[src/rtl/unidade_controle_seq_pkg.sv]
// Shared opcodes, ALU operation codes and time-step state encoding for the sequencing control unit.
package unidade_controle_seq_pkg;

  localparam logic [2:0] OP_MV  = 3'b000;
  localparam logic [2:0] OP_MVI = 3'b001;
  localparam logic [2:0] OP_ADD = 3'b010;
  localparam logic [2:0] OP_SUB = 3'b011;
  localparam logic [2:0] OP_AND = 3'b100;

  localparam logic [1:0] ALU_ADD = 2'b00;
  localparam logic [1:0] ALU_SUB = 2'b01;
  localparam logic [1:0] ALU_AND = 2'b10;

  // Codes are visible on Tstep, so the encoding is fixed.
  typedef enum logic [2:0] {
    S_IDLE = 3'd0,
    S_T0   = 3'd1,
    S_T1   = 3'd2,
    S_T2   = 3'd3,
    S_T3   = 3'd4
  } state_t;

endpackage

[src/rtl/unidade_controle_seq_decoder_onehot.sv]
// Binary to one-hot decoder; all-zero when disabled or when the index is out of range.
module decoder_onehot #(
  parameter int W_IN  = 3,
  parameter int N_OUT = 8
) (
  input  logic [W_IN-1:0]  W,
  input  logic             En,
  output logic [N_OUT-1:0] Y
);

  always_comb begin
    Y = '0;
    for (int i = 0; i < N_OUT; i++) begin
      if (En && (int'(W) == i)) Y[i] = 1'b1;
    end
  end

endmodule

[src/rtl/unidade_controle_seq.sv]
// Control unit with its own T0..T3 step FSM; decodes mv, mvi, add, sub for NREG registers.
// Define ALU_AND_EN to also decode opcode 100 as and; otherwise opcode 100 is illegal.
module unidade_controle_seq
  import unidade_controle_seq_pkg::*;
#(
  parameter int NREG   = 8,
  parameter int RSEL_W = 3,
  parameter int OPC_W  = 3,
  parameter int IW     = OPC_W + 2*RSEL_W
) (
  input  logic            Clock,
  input  logic            Resetn,
  input  logic            Run,
  input  logic [IW-1:0]   Instrucao,
  output logic            IRin,
  output logic [NREG-1:0] Rin,
  output logic [NREG-1:0] Rout,
  output logic            Ain,
  output logic            Gin,
  output logic            Gout,
  output logic            DINout,
  output logic [1:0]      AluOp,
  output logic            Done,
  output logic            Busy,
  output logic            Illegal,
  output logic [2:0]      Tstep
);

  state_t state;

  logic [OPC_W-1:0]  opcode;
  logic [RSEL_W-1:0] rx, ry;
  logic              is_mv, is_mvi, is_alu, regs_ok, legal;
  logic [1:0]        alu_code;
  logic [NREG-1:0]   rx_oh, ry_oh;

  assign opcode = Instrucao[IW-1 -: OPC_W];
  assign rx     = Instrucao[2*RSEL_W-1 -: RSEL_W];
  assign ry     = Instrucao[RSEL_W-1:0];

  always_comb begin
    is_alu   = 1'b0;
    alu_code = ALU_ADD;
    case (opcode)
      OPC_W'(OP_ADD): begin is_alu = 1'b1; alu_code = ALU_ADD; end
      OPC_W'(OP_SUB): begin is_alu = 1'b1; alu_code = ALU_SUB; end
`ifdef ALU_AND_EN
      OPC_W'(OP_AND): begin is_alu = 1'b1; alu_code = ALU_AND; end
`endif
      default: ;
    endcase
  end

  assign is_mv   = (opcode == OPC_W'(OP_MV));
  assign is_mvi  = (opcode == OPC_W'(OP_MVI));
  assign regs_ok = (int'(rx) < NREG) && (int'(ry) < NREG);
  assign legal   = regs_ok && (is_mv || is_mvi || is_alu);

  decoder_onehot #(.W_IN(RSEL_W), .N_OUT(NREG)) u_dec_rx (.W(rx), .En(legal), .Y(rx_oh));
  decoder_onehot #(.W_IN(RSEL_W), .N_OUT(NREG)) u_dec_ry (.W(ry), .En(legal), .Y(ry_oh));

  always_comb begin
    IRin    = 1'b0;
    Rin     = '0;
    Rout    = '0;
    Ain     = 1'b0;
    Gin     = 1'b0;
    Gout    = 1'b0;
    DINout  = 1'b0;
    AluOp   = ALU_ADD;
    Done    = 1'b0;
    Illegal = 1'b0;
    case (state)
      S_T0: IRin = 1'b1;
      S_T1: begin
        if (!legal) begin
          Illegal = 1'b1;
          Done    = 1'b1;
        end else if (is_mv) begin
          Rout = ry_oh;
          Rin  = rx_oh;
          Done = 1'b1;
        end else if (is_mvi) begin
          DINout = 1'b1;
          Rin    = rx_oh;
          Done   = 1'b1;
        end else begin
          Rout = rx_oh;
          Ain  = 1'b1;
        end
      end
      S_T2: begin
        Rout  = ry_oh;
        Gin   = 1'b1;
        AluOp = alu_code;
      end
      S_T3: begin
        Gout = 1'b1;
        Rin  = rx_oh;
        Done = 1'b1;
      end
      default: ;
    endcase
  end

  assign Busy  = (state != S_IDLE);
  assign Tstep = state;

  // A Done cycle doubles as an IDLE decision point so back-to-back instructions skip IDLE.
  always_ff @(posedge Clock or negedge Resetn) begin
    if (!Resetn) begin
      state <= S_IDLE;
    end else begin
      case (state)
        S_IDLE: if (Run) state <= S_T0;
        S_T0:   state <= S_T1;
        S_T1:   state <= Done ? (Run ? S_T0 : S_IDLE) : S_T2;
        S_T2:   state <= S_T3;
        S_T3:   state <= Run ? S_T0 : S_IDLE;
        default: state <= S_IDLE;
      endcase
    end
  end

endmodule

[config.mk]
export PLATFORM = ihp-sg13g2
export DESIGN_NAME = unidade_controle_seq
export DESIGN_NICKNAME = d
export VERILOG_FILES = /design/src/rtl/unidade_controle_seq_pkg.sv /design/src/rtl/unidade_controle_seq_decoder_onehot.sv /design/src/rtl/unidade_controle_seq.sv
export SDC_FILE = /design/constraint.sdc
export NUM_CORES = 1
export LEC_CHECK = 0
export CAP_MARGIN = 25
export CORE_AREA = 18 18 81 84
export CTS_BUF_LIST = sg13g2_buf_8
export DETAILED_ROUTE_END_ITERATION = 16
export DIE_AREA = 0 0 99 102
export DONT_BUFFER_PORTS = 1
export PLACE_DENSITY_LB_ADDON = 0.15
export SLEW_MARGIN = 15
export SYNTH_ARGS = -nofsm -noshare
export SYNTH_HDL_FRONTEND = slang
export SYNTH_SLANG_ARGS = --single-unit
[constraint.sdc]
create_clock -name Clock -period 0.9 [get_ports Clock]
set_input_delay 0.18 -clock Clock [delete_from_list [all_inputs] [get_ports Clock]]
set_output_delay 0.18 -clock Clock [all_outputs]
set_load 0.05 [all_outputs]
==> results of run 1 <==
## per-stage QoR
stage | area, µm² | hold WS, ps | utilization [%] | std cells | worst slack (ps)
after CTS | 1630 | 157 | 40.7 | 122 | -319
final | 1750 | 158 | 43.7 | 132 | -288
after global placement | 1510 | 279 | 37.7 | 117 | -167
after floorplan | 833 | 274 | - | 73 | -631
after global routing | 1750 | 152 | 43.7 | 132 | -368
after detailed placement | 1510 | 279 | 37.7 | 117 | -187
## critical path, cell delays in order (launching register included)
cell,delay [ps]
dfrbpq_2,170
nand2b_2,130
buf_1,90
nor3_2,110
nand2_2,90
o21ai_1,160
buf_8,130
## metal layers
| metal | routed length, µm | up-vias | global-route usage (%) |
|---|---|---|---|
| Metal1 | - | 366 | - |
| Metal2 | 1870 | 319 | 11.4 |
| Metal3 | 1150 | 2 | 5.72 |
| Metal4 | 15 | 0 | 0 |
| Metal5 | 0 | - | 0 |
## layout by cell type, fill, tap and decap left out, drive strengths merged
cell type  netlist  layout
tielo            1       1
nor2            15      15
or2              4       4
nand2b           9       9
and2             3       3
nor2b            3       3
nand4            4       4
nand3b           2       2
o21ai           11      11
nand2            5       5
nor4             1       1
inv              3       4
and4             1       1
nor3             2       2
a21oi            2       2
buf              1      59
and3             2       2
dfrbpq           3       3
nand3            1       1
## logic make-up after synthesis
family	share of synthesized area, %
buffers and inverters	2.98
other	0.917
AND/OR/NAND/NOR	62.6
AO/OA/AOI/OAI	14.9
flip-flops	18.6
## layout make-up
class	instances	area share, %
clock buffer	3	4.04
clock inverter	1	0.311
inverter	3	0.933
multi-input combinational	65	38.3
sequential	3	8.70
tie	1	0.415
timing repair buffer	56	47.3
## power breakdown
group	switching, µW	internal (µW)	total (µW)
Combinational	298	225	523
Sequential	8.73	214	223
Clock	61.9	247	309
## how the worst max path moves through the flow
| stage | from | to | depth (start not counted) |
|---|---|---|---|
| floorplan | Tstep[2]$_DFFE_PN0P_ | Rout[1] | 4 |
| global route | Tstep[2]$_DFFE_PN0P_ | Rin[6] | 8 |
| CTS | Tstep[2]$_DFFE_PN0P_ | Rout[4] | 6 |
| global placement | Tstep[2]$_DFFE_PN0P_ | Rout[4] | 6 |
| detailed placement | Tstep[2]$_DFFE_PN0P_ | Rout[4] | 6 |
| finish | Tstep[2]$_DFFE_PN0P_ | Rout[5] | 6 |
## timing repair
item,CTS,global route
setup buffers,2,13
pin swaps,10,11
endpoints found under the setup margin,25,26
resized for setup,9,11
==> impl_metrics.toml, run 1 <==
[finish]
register_area_um2 = 152
nets = 145
area_growth_pct = 121
final_layout_size_suffix_gt1_share_pct = 46.2
diodes = 0
largest_register_ffs = 3
multi_input_area_um2 = 671
fillCellCount = 261

[clocking]
hold_buffers = 0
numCtsBuffers = 3
cts_root_buffer = "buf_8"
cts_tree = "done"
clock-sinks = 3
insertion_delay_ps = 120
h-tree-depth = 1
clock_path_buffers = 2
path_clk_slew_ps = 20

[grt]
antenna_found_initial = 0
grt_usage_pct = 4.14
first_global_vias = 699
grt_pass1_wl_um = 4530
overflow = 0
grt_max_degree = 8

[floorplan]
start_util_pct = 19.7
die_y_um = 102
rows = 17
taps = 0
coreArea_um2 = 4010
dieArea_um2 = 10100
die_x_um = 99
io_pins = 41

[route]
drt.antenna.violating_nets = 0
firstDrtPassIters = 2
drt_iter0_markers = 44
wl_um = 3040
vias_per_cell = 5.20
dr_total_vias = 687
drcViolationCount = 0
wire_per_inst_um = 23.0

[synth]
synth_cells = 73
ys_seq_area_share_pct = 18.6
synth.most_common_cell = "nor2_1"
netlist_top_cells_area = "dfrbpq_1 (19%), nor2_1 (13%), o21ai_1 (13%), nand2b_1 (9.2%), nand4_1 (5.5%)"
synth_nets = 85
synthFlopType = "dfrbpq_1"
syn_area_um2 = 791
yosysTopAreaCellShare_pct = 18.6
yosysUniqueCellTypes = 23
ys_top_cells_by_count = "nor2_1 (14), o21ai_1 (11), nand2b_1 (8)"
synth_area_per_cell_um2 = 10.8
yosys_warnings = 1
synth_seq_cells = 3
yosys.area.top_type = "dfrbpq_1"

[sta]
skew_ps = 0.201
final.setup.tns_ps = -5310
slew_violations = 0
finalSetupViolCount = 26
max_freq_mhz = 841
fin_crit_sh_pct = 132
worst_slew_pin_slew_ps = 271
rsz0062_at_grt = "yes"
slew-limit-headroom_pct = 89.2
period_minus_slack_ps = 1190
drv_fanout = 0
timing_hold_violations_final = 0
worst_slack_ps = -288

[critical_path]
reg2reg_depth = 10
required_ps = 720
r2r-end = "Tstep[0]$_DFFE_PN0P_"
crit_arrival_ps = 1010
startpoint_type = "flop"
critical_path_class = "flop to primary output"
setup.worst_path.end_class = "primary output"
worstReg2RegStart = "Tstep[2]$_DFFE_PN0P_"
cp_max_fo = 6
reg2reg_slack_ps = -150

[place]
io_buffer_count = 0
routabilityCongestion = 0.492
dp_hpwl_um = 2510

[min_path]
hold_class = "primary input to asynchronous set/reset pin"

[run]
maxCapViolations = 0

[pwr]
leakagePower_uw = 0.161
totalPowerFinal_uw = 1050
powerDensity_nw_per_um2 = 602
irDropWorstVdd_mv = 5.61

[status]
failed_checks = "setup timing"
status = "finished, violations left"
(Power assumes the default switching activity.)
==> run 2: changes to the inputs <==
--- a/config.mk
+++ b/config.mk
@@ -11,7 +11,8 @@
 export DETAILED_ROUTE_END_ITERATION = 16
 export DIE_AREA = 0 0 99 102
 export DONT_BUFFER_PORTS = 1
-export PLACE_DENSITY_LB_ADDON = 0.15
+export GPL_ROUTABILITY_DRIVEN = 0
+export PLACE_DENSITY_LB_ADDON = 0.08
 export SLEW_MARGIN = 15
 export SYNTH_ARGS = -nofsm -noshare
 export SYNTH_HDL_FRONTEND = slang
==> run 2 against run 1 <==
The flow still finishes with violations (setup timing). Clock-buffer cell count is the same. Fmax grew 2.4%. First-iteration DRC count shrank 66%. Critical path type unchanged. Critical endpoint is now Rout[2]. Largest power group unchanged.
==> impl_metrics.toml, run 2 (same netlist as run 1, synthesis figures left out) <==
[status]
status = "finished, violations left"
failed_checks = "setup timing"

[sta]
period_minus_slack_ps = 1160
drv_fanout = 0
finalSetupViolCount = 23
slew_violations = 0
worst_slew_pin_slew_ps = 238
skew_ps = 0.830
max_freq_mhz = 861
slew-limit-headroom_pct = 90.5
rsz0062_at_grt = "yes"
fin_crit_sh_pct = 129
worst_slack_ps = -261
timing_hold_violations_final = 0

[critical_path]
critical_path_class = "flop to primary output"
cp_slowest_stage_delay_ps = 170
path_delay_family = "simple AND/OR/NAND/NOR gates"
crit_arrival_ps = 980
cp_max_fo = 6
reg2reg_slack_ps = 60
crit_chain = "nand2b_2 -> nor2_2 -> nand3b_1 -> buf_4 -> o21ai_1 -> buf_8"
worstReg2RegStart = "Tstep[2]$_DFFE_PN0P_"
setup.worst_path.end_class = "primary output"
reg2reg_depth = 4
worstSetupEndpoint = "Rout[2]"
required_ps = 720
crit_buf_inv = 2
path_depth = 6
startpoint = "Tstep[2]$_DFFE_PN0P_"
startpoint_type = "flop"
r2r-end = "Tstep[0]$_DFFE_PN0P_"
cpMaxStageDelayCell = "dfrbpq_2"

[route]
wirelength_metal2_um = 1650
vias_per_cell = 5.30
drcViolationCount = 0
wl_um = 3040
wl_metal4_um = 14
drt_iter0_markers = 15
dr_total_vias = 646
wire_per_inst_um = 24.9
firstDrtPassIters = 4
drt.antenna.violating_nets = 0
wl_metal3_um = 1380

[finish]
final_layout_size_suffix_gt1_share_pct = 49.2
fin_area_um2 = 1680
fillCellCount = 263
utilization_pct = 41.9
area_growth_pct = 112
register_area_um2 = 152
nets = 135
layout_commonest_cell = "buf_8"
multi_input_area_um2 = 670
diodes = 0
layout_common_cells = "buf_8 (27), buf_1 (14), nor2_2 (13)"
largest_register_ffs = 3

[pwr]
switching_power_uw = 362
powerDensity_nw_per_um2 = 623
p_int_uw = 684
swShare_pct = 34.6
comb_power_share_pct = 49.2
irDropWorstVdd_mv = 5.72
power_frac_clock_pct = 29.5
seq_power_share_pct = 21.3
leakagePower_uw = 0.164

[clocking]
clock-sinks = 3
clock_path_buffers = 2
insertion_delay_ps = 120
cts_tree = "done"
cts_root_buffer = "buf_8"
numCtsBuffers = 3
h-tree-depth = 1
path_clk_slew_ps = 20

[floorplan]
io_pins = 41
rows = 17
start_util_pct = 19.7
die_x_um = 99
coreArea_um2 = 4010
die_y_um = 102
taps = 0
dieArea_um2 = 10100

[grt]
grt_max_degree = 8
overflow = 0
grt_usage_pct = 4.37
first_global_vias = 715
grt_pass1_wl_um = 4770
antenna_found_initial = 0

[place]
placed_area_um2 = 1520
io_buffer_count = 0
dp_hpwl_um = 2680

[run]
maxCapViolations = 0

[min_path]
hold_class = "primary input to asynchronous set/reset pin"
[run 2: changes by cell type in the layout (fill, tap and decap cells not counted), sizes merged]
cell  before  now
buf       59   49
[run 2: layout make-up]
type	instances	share of cell area [%]
Timing Repair Buffer	46	45.1
Clock inverter	1	0.324
Sequential cell	3	9.08
Tie cell	1	0.432
Clock buffer	3	4.22
Inverter	3	0.973
Multi-Input combinational cell	65	39.9
[run 2: timing repair]
action / 4_1_cts / 5_1_grt
setup endpoints to repair: 26 / 25
hold endpoints to repair: 0 / 0
pin swaps: 10 / 6
setup buffers: 3 / 0
hold buffers: 0 / 0
resized for setup: 12 / 4
[run 2: power by group through the flow]
stage / Combinational (µW) / Sequential [µW] / Clock, µW
3_3_place_gp: 450 / 224 / 0
5_1_grt: 548 / 226 / 321
6_report: 515 / 223 / 308
2_1_floorplan: 230 / 268 / 0
3_5_place_dp: 453 / 224 / 0
4_1_cts: 501 / 223 / 313
[run 2: per-layer routing]
metal	GRT usage [%]	vias up	share of wire [%]
Metal3	7.17	6	45
Metal4	0	0	0.46
Metal1	-	348	-
Metal2	10.6	292	54
Metal5	0	-	0
[run 2: worst register-to-register path: cells and delay by family, from the launching register on]
kind | cells | stage delay, ps
DFF | 1 | 180
buffers and inverters | 2 | 350
and+or+nand+nor | 1 | 90
AOI/OAI and AO/OA | 1 | 110
[run 2: how the worst min path moves through the flow]
stage,cells past startpoint,slack (ps),to
6_report,0,160,Tstep[0]$_DFFE_PN0P_
5_1_grt,0,160,Tstep[0]$_DFFE_PN0P_
4_1_cts,0,160,Tstep[0]$_DFFE_PN0P_
3_5_place_dp,0,280,Tstep[0]$_DFFE_PN0P_
3_3_place_gp,0,280,Tstep[0]$_DFFE_PN0P_
2_1_floorplan,2,270,Tstep[0]$_DFFE_PN0P_
[run 2: metrics by stage]
| step | hold slack, ps | total power, µW | setup TNS (ps) | setup slack [ps] | cells |
|---|---|---|---|---|---|
| 2_1_floorplan | 274 | 498 | -7510 | -631 | 73 |
| 3_3_place_gp | 279 | 674 | -2180 | -140 | 116 |
| 3_5_place_dp | 279 | 677 | -2210 | -138 | 116 |
| 4_1_cts | 158 | 1040 | -4930 | -271 | 123 |
| 5_1_grt | 155 | 1090 | -6320 | -363 | 122 |
| 6_report | 159 | 1050 | -4620 | -261 | 122 |
==> run 3: changes to the inputs <==
--- a/config.mk
+++ b/config.mk
@@ -16,4 +16,5 @@
 export SLEW_MARGIN = 15
 export SYNTH_ARGS = -nofsm -noshare
 export SYNTH_HDL_FRONTEND = slang
+export SYNTH_HIERARCHICAL = 1
 export SYNTH_SLANG_ARGS = --single-unit
==> run 3 against run 2 <==
The flow still finishes with violations (setup timing). Power rose by 24%. Critical path depth fell by 1. First-iteration DRC count rose by 150%. Hold slack got worse by 1.9 ps. Die area did not move. Clock-buffer cell count did not move. Final area rose by 26%.
==> impl_metrics.toml, run 3 <==
[status]
status = "finished, violations left"
failed_checks = "setup timing"

[floorplan]
die_x_um = 99
coreArea_um2 = 4010
io_pins = 41
start_util_pct = 25.9
dieArea_um2 = 10100
taps = 0
die_y_um = 102
rows = 17

[finish]
fillCellCount = 227
area_growth_pct = 104
largest_register_ffs = 3
nets = 170
fin_area_um2 = 2120
register_area_um2 = 152
multi_input_area_um2 = 793
layout_common_cells = "buf_8 (32), inv_1 (18), buf_1 (16)"
final_layout_size_suffix_gt1_share_pct = 46.5
diodes = 0
layout_commonest_cell = "buf_8"

[min_path]
hold_class = "primary input to asynchronous set/reset pin"

[synth]
yosysUniqueCellTypes = 24
yosys_warnings = 5
synth_area_per_cell_um2 = 10.1
synth_cells = 103
ys_seq_area_share_pct = 14.1
netlist_top_cells_area = "dfrbpq_1 (14%), nor2_1 (10%), nor3_1 (10%), inv_1 (9.4%), nand4_1 (8.4%)"
synth_seq_cells = 3
synth_nets = 115
yosys.area.top_type = "dfrbpq_1"
synthFlopType = "dfrbpq_1"
ys_top_cells_by_count = "inv_1 (18), nor2_1 (15), nor3_1 (12)"
syn_area_um2 = 1040
synth.most_common_cell = "inv_1"
yosysTopAreaCellShare_pct = 14.1

[grt]
grt_usage_pct = 5.09
antenna_found_initial = 0
overflow = 0
grt_pass1_wl_um = 5640
grt_use_metal3_pct = 7.02
gr-usage-metal2_pct = 13.4
grt-busiest-layer = "Metal2"
grt_max_degree = 9
metal4_usage_pct = 0.611
first_global_vias = 893

[clocking]
clock_path_buffers = 2
cts_root_buffer = "buf_8"
path_clk_slew_ps = 20
insertion_delay_ps = 120
hold_buffers = 0
clock-sinks = 3
cts_tree = "done"
numCtsBuffers = 3
h-tree-depth = 1

[place]
io_buffer_count = 0
placed_area_um2 = 1770
dp_hpwl_um = 2870

[route]
wl_um = 3630
vias_per_cell = 5.29
wire_per_inst_um = 23.1
drt.antenna.violating_nets = 0
firstDrtPassIters = 4
wl_metal4_um = 14
drt_iter0_markers = 37
drcViolationCount = 0
dr_total_vias = 831
wl_metal3_um = 1500
wirelength_metal2_um = 2120

[critical_path]
reg2reg_depth = 7
startpoint_type = "flop"
startpoint = "Tstep[1]$_DFFE_PN0P_"
worstReg2RegStart = "Tstep[1]$_DFFE_PN0P_"
r2r-end = "Tstep[1]$_DFFE_PN0P_"
required_ps = 720
setup.worst_path.end_class = "primary output"
reg2reg_slack_ps = 20
crit_arrival_ps = 940
critical_path_class = "flop to primary output"
cp_max_fo = 4

[sta]
max_freq_mhz = 895
final.setup.tns_ps = -3710
drv_fanout = 0
slew_violations = 0
skew_ps = 0.745
timing_hold_violations_final = 0
hold_ws_ps = 157
worst_slew_pin_slew_ps = 229
finalSetupViolCount = 25
period_minus_slack_ps = 1120
worst_slack_ps = -217
fin_crit_sh_pct = 124
slew-limit-headroom_pct = 90.9
rsz0062_at_grt = "yes"

[pwr]
leakagePower_uw = 0.147
powerDensity_nw_per_um2 = 611
power_frac_clock_pct = 24.0
seq_power_share_pct = 17.5
switching_power_uw = 446
swShare_pct = 34.4
p_int_uw = 849
irDropWorstVdd_mv = 1.64
comb_power_share_pct = 58.5

[run]
maxCapViolations = 0
==> run 3: cell types whose count changed in the layout (fill, tap and decap cells not counted), moves of 5 or more <==
cell    change
inv_1      +14
nor2_1     +11
nor2_2     -11
nor3_2     +10
buf_8       +5
==> run 3: repair_timing <==
action,CTS,global route
setup buffers,8,6
endpoints found under the setup margin,27,27
pin swaps,12,12
gates resized for setup,15,16
==> run 3: logic make-up (layout without fill, tap and decap cells) <==
logic type	Yosys count	count (layout)	share of synthesized area, %
buffers and inverters	25	79	16.9
other	1	1	0.698
AOI/OAI and AO/OA	13	13	11.9
DFF	3	3	14.1
and+or+nand+nor	61	61	56.4
==> run 3: area by class of cell <==
| type | instances | share of cell area, % |
|---|---|---|
| Clock inverter | 1 | 0.257 |
| Inverter | 18 | 4.88 |
| Multi-Input combinational cell | 74 | 37.4 |
| Clock buffer | 3 | 3.34 |
| Tie cell | 1 | 0.342 |
| Timing Repair Buffer | 57 | 46.6 |
| Sequential cell | 3 | 7.19 |
==> run 3: how the worst max path moves through the flow <==
stage / endpoint
6_report: AluOp[0]
2_1_floorplan: Rout[0]
3_5_place_dp: Rout[1]
4_1_cts: Rout[1]
3_3_place_gp: Rout[4]
5_1_grt: Rout[5]
==> run 3: critical path, stage by stage (launching register included) <==
cell and delay, ps:
dfrbpq_2 180, nor2b_2 150, buf_1 90, buf_2 70, and2_1 90, and3_2 220
==> run 3: stage by stage <==
| stage | util, % | setup WS, ps | instances | total power (µW) |
|---|---|---|---|---|
| after floorplan | - | -349 | 103 | 565 |
| after global placement | 44.3 | -124 | 143 | 764 |
| after detailed placement | 44.3 | -126 | 143 | 770 |
| after CTS | 50.2 | -179 | 155 | 1180 |
| after global routing | 52.9 | -261 | 157 | 1360 |
| final | 52.9 | -217 | 157 | 1300 |
==> run 3: per-layer routing <==
layer   vias to the layer above  part of all wire (%)
Metal1                      443                     -
Metal2                      382                    58
Metal3                        6                    41
Metal4                        0                  0.39
Metal5                        -                     0
==> run 3: power groups by stage <==
stage	registers (µW)	clock network, µW	logic [µW]
after floorplan	266	0	299
after global placement	226	0	538
after detailed placement	226	0	545
after CTS	227	305	649
after global routing	229	328	804
final	227	311	758
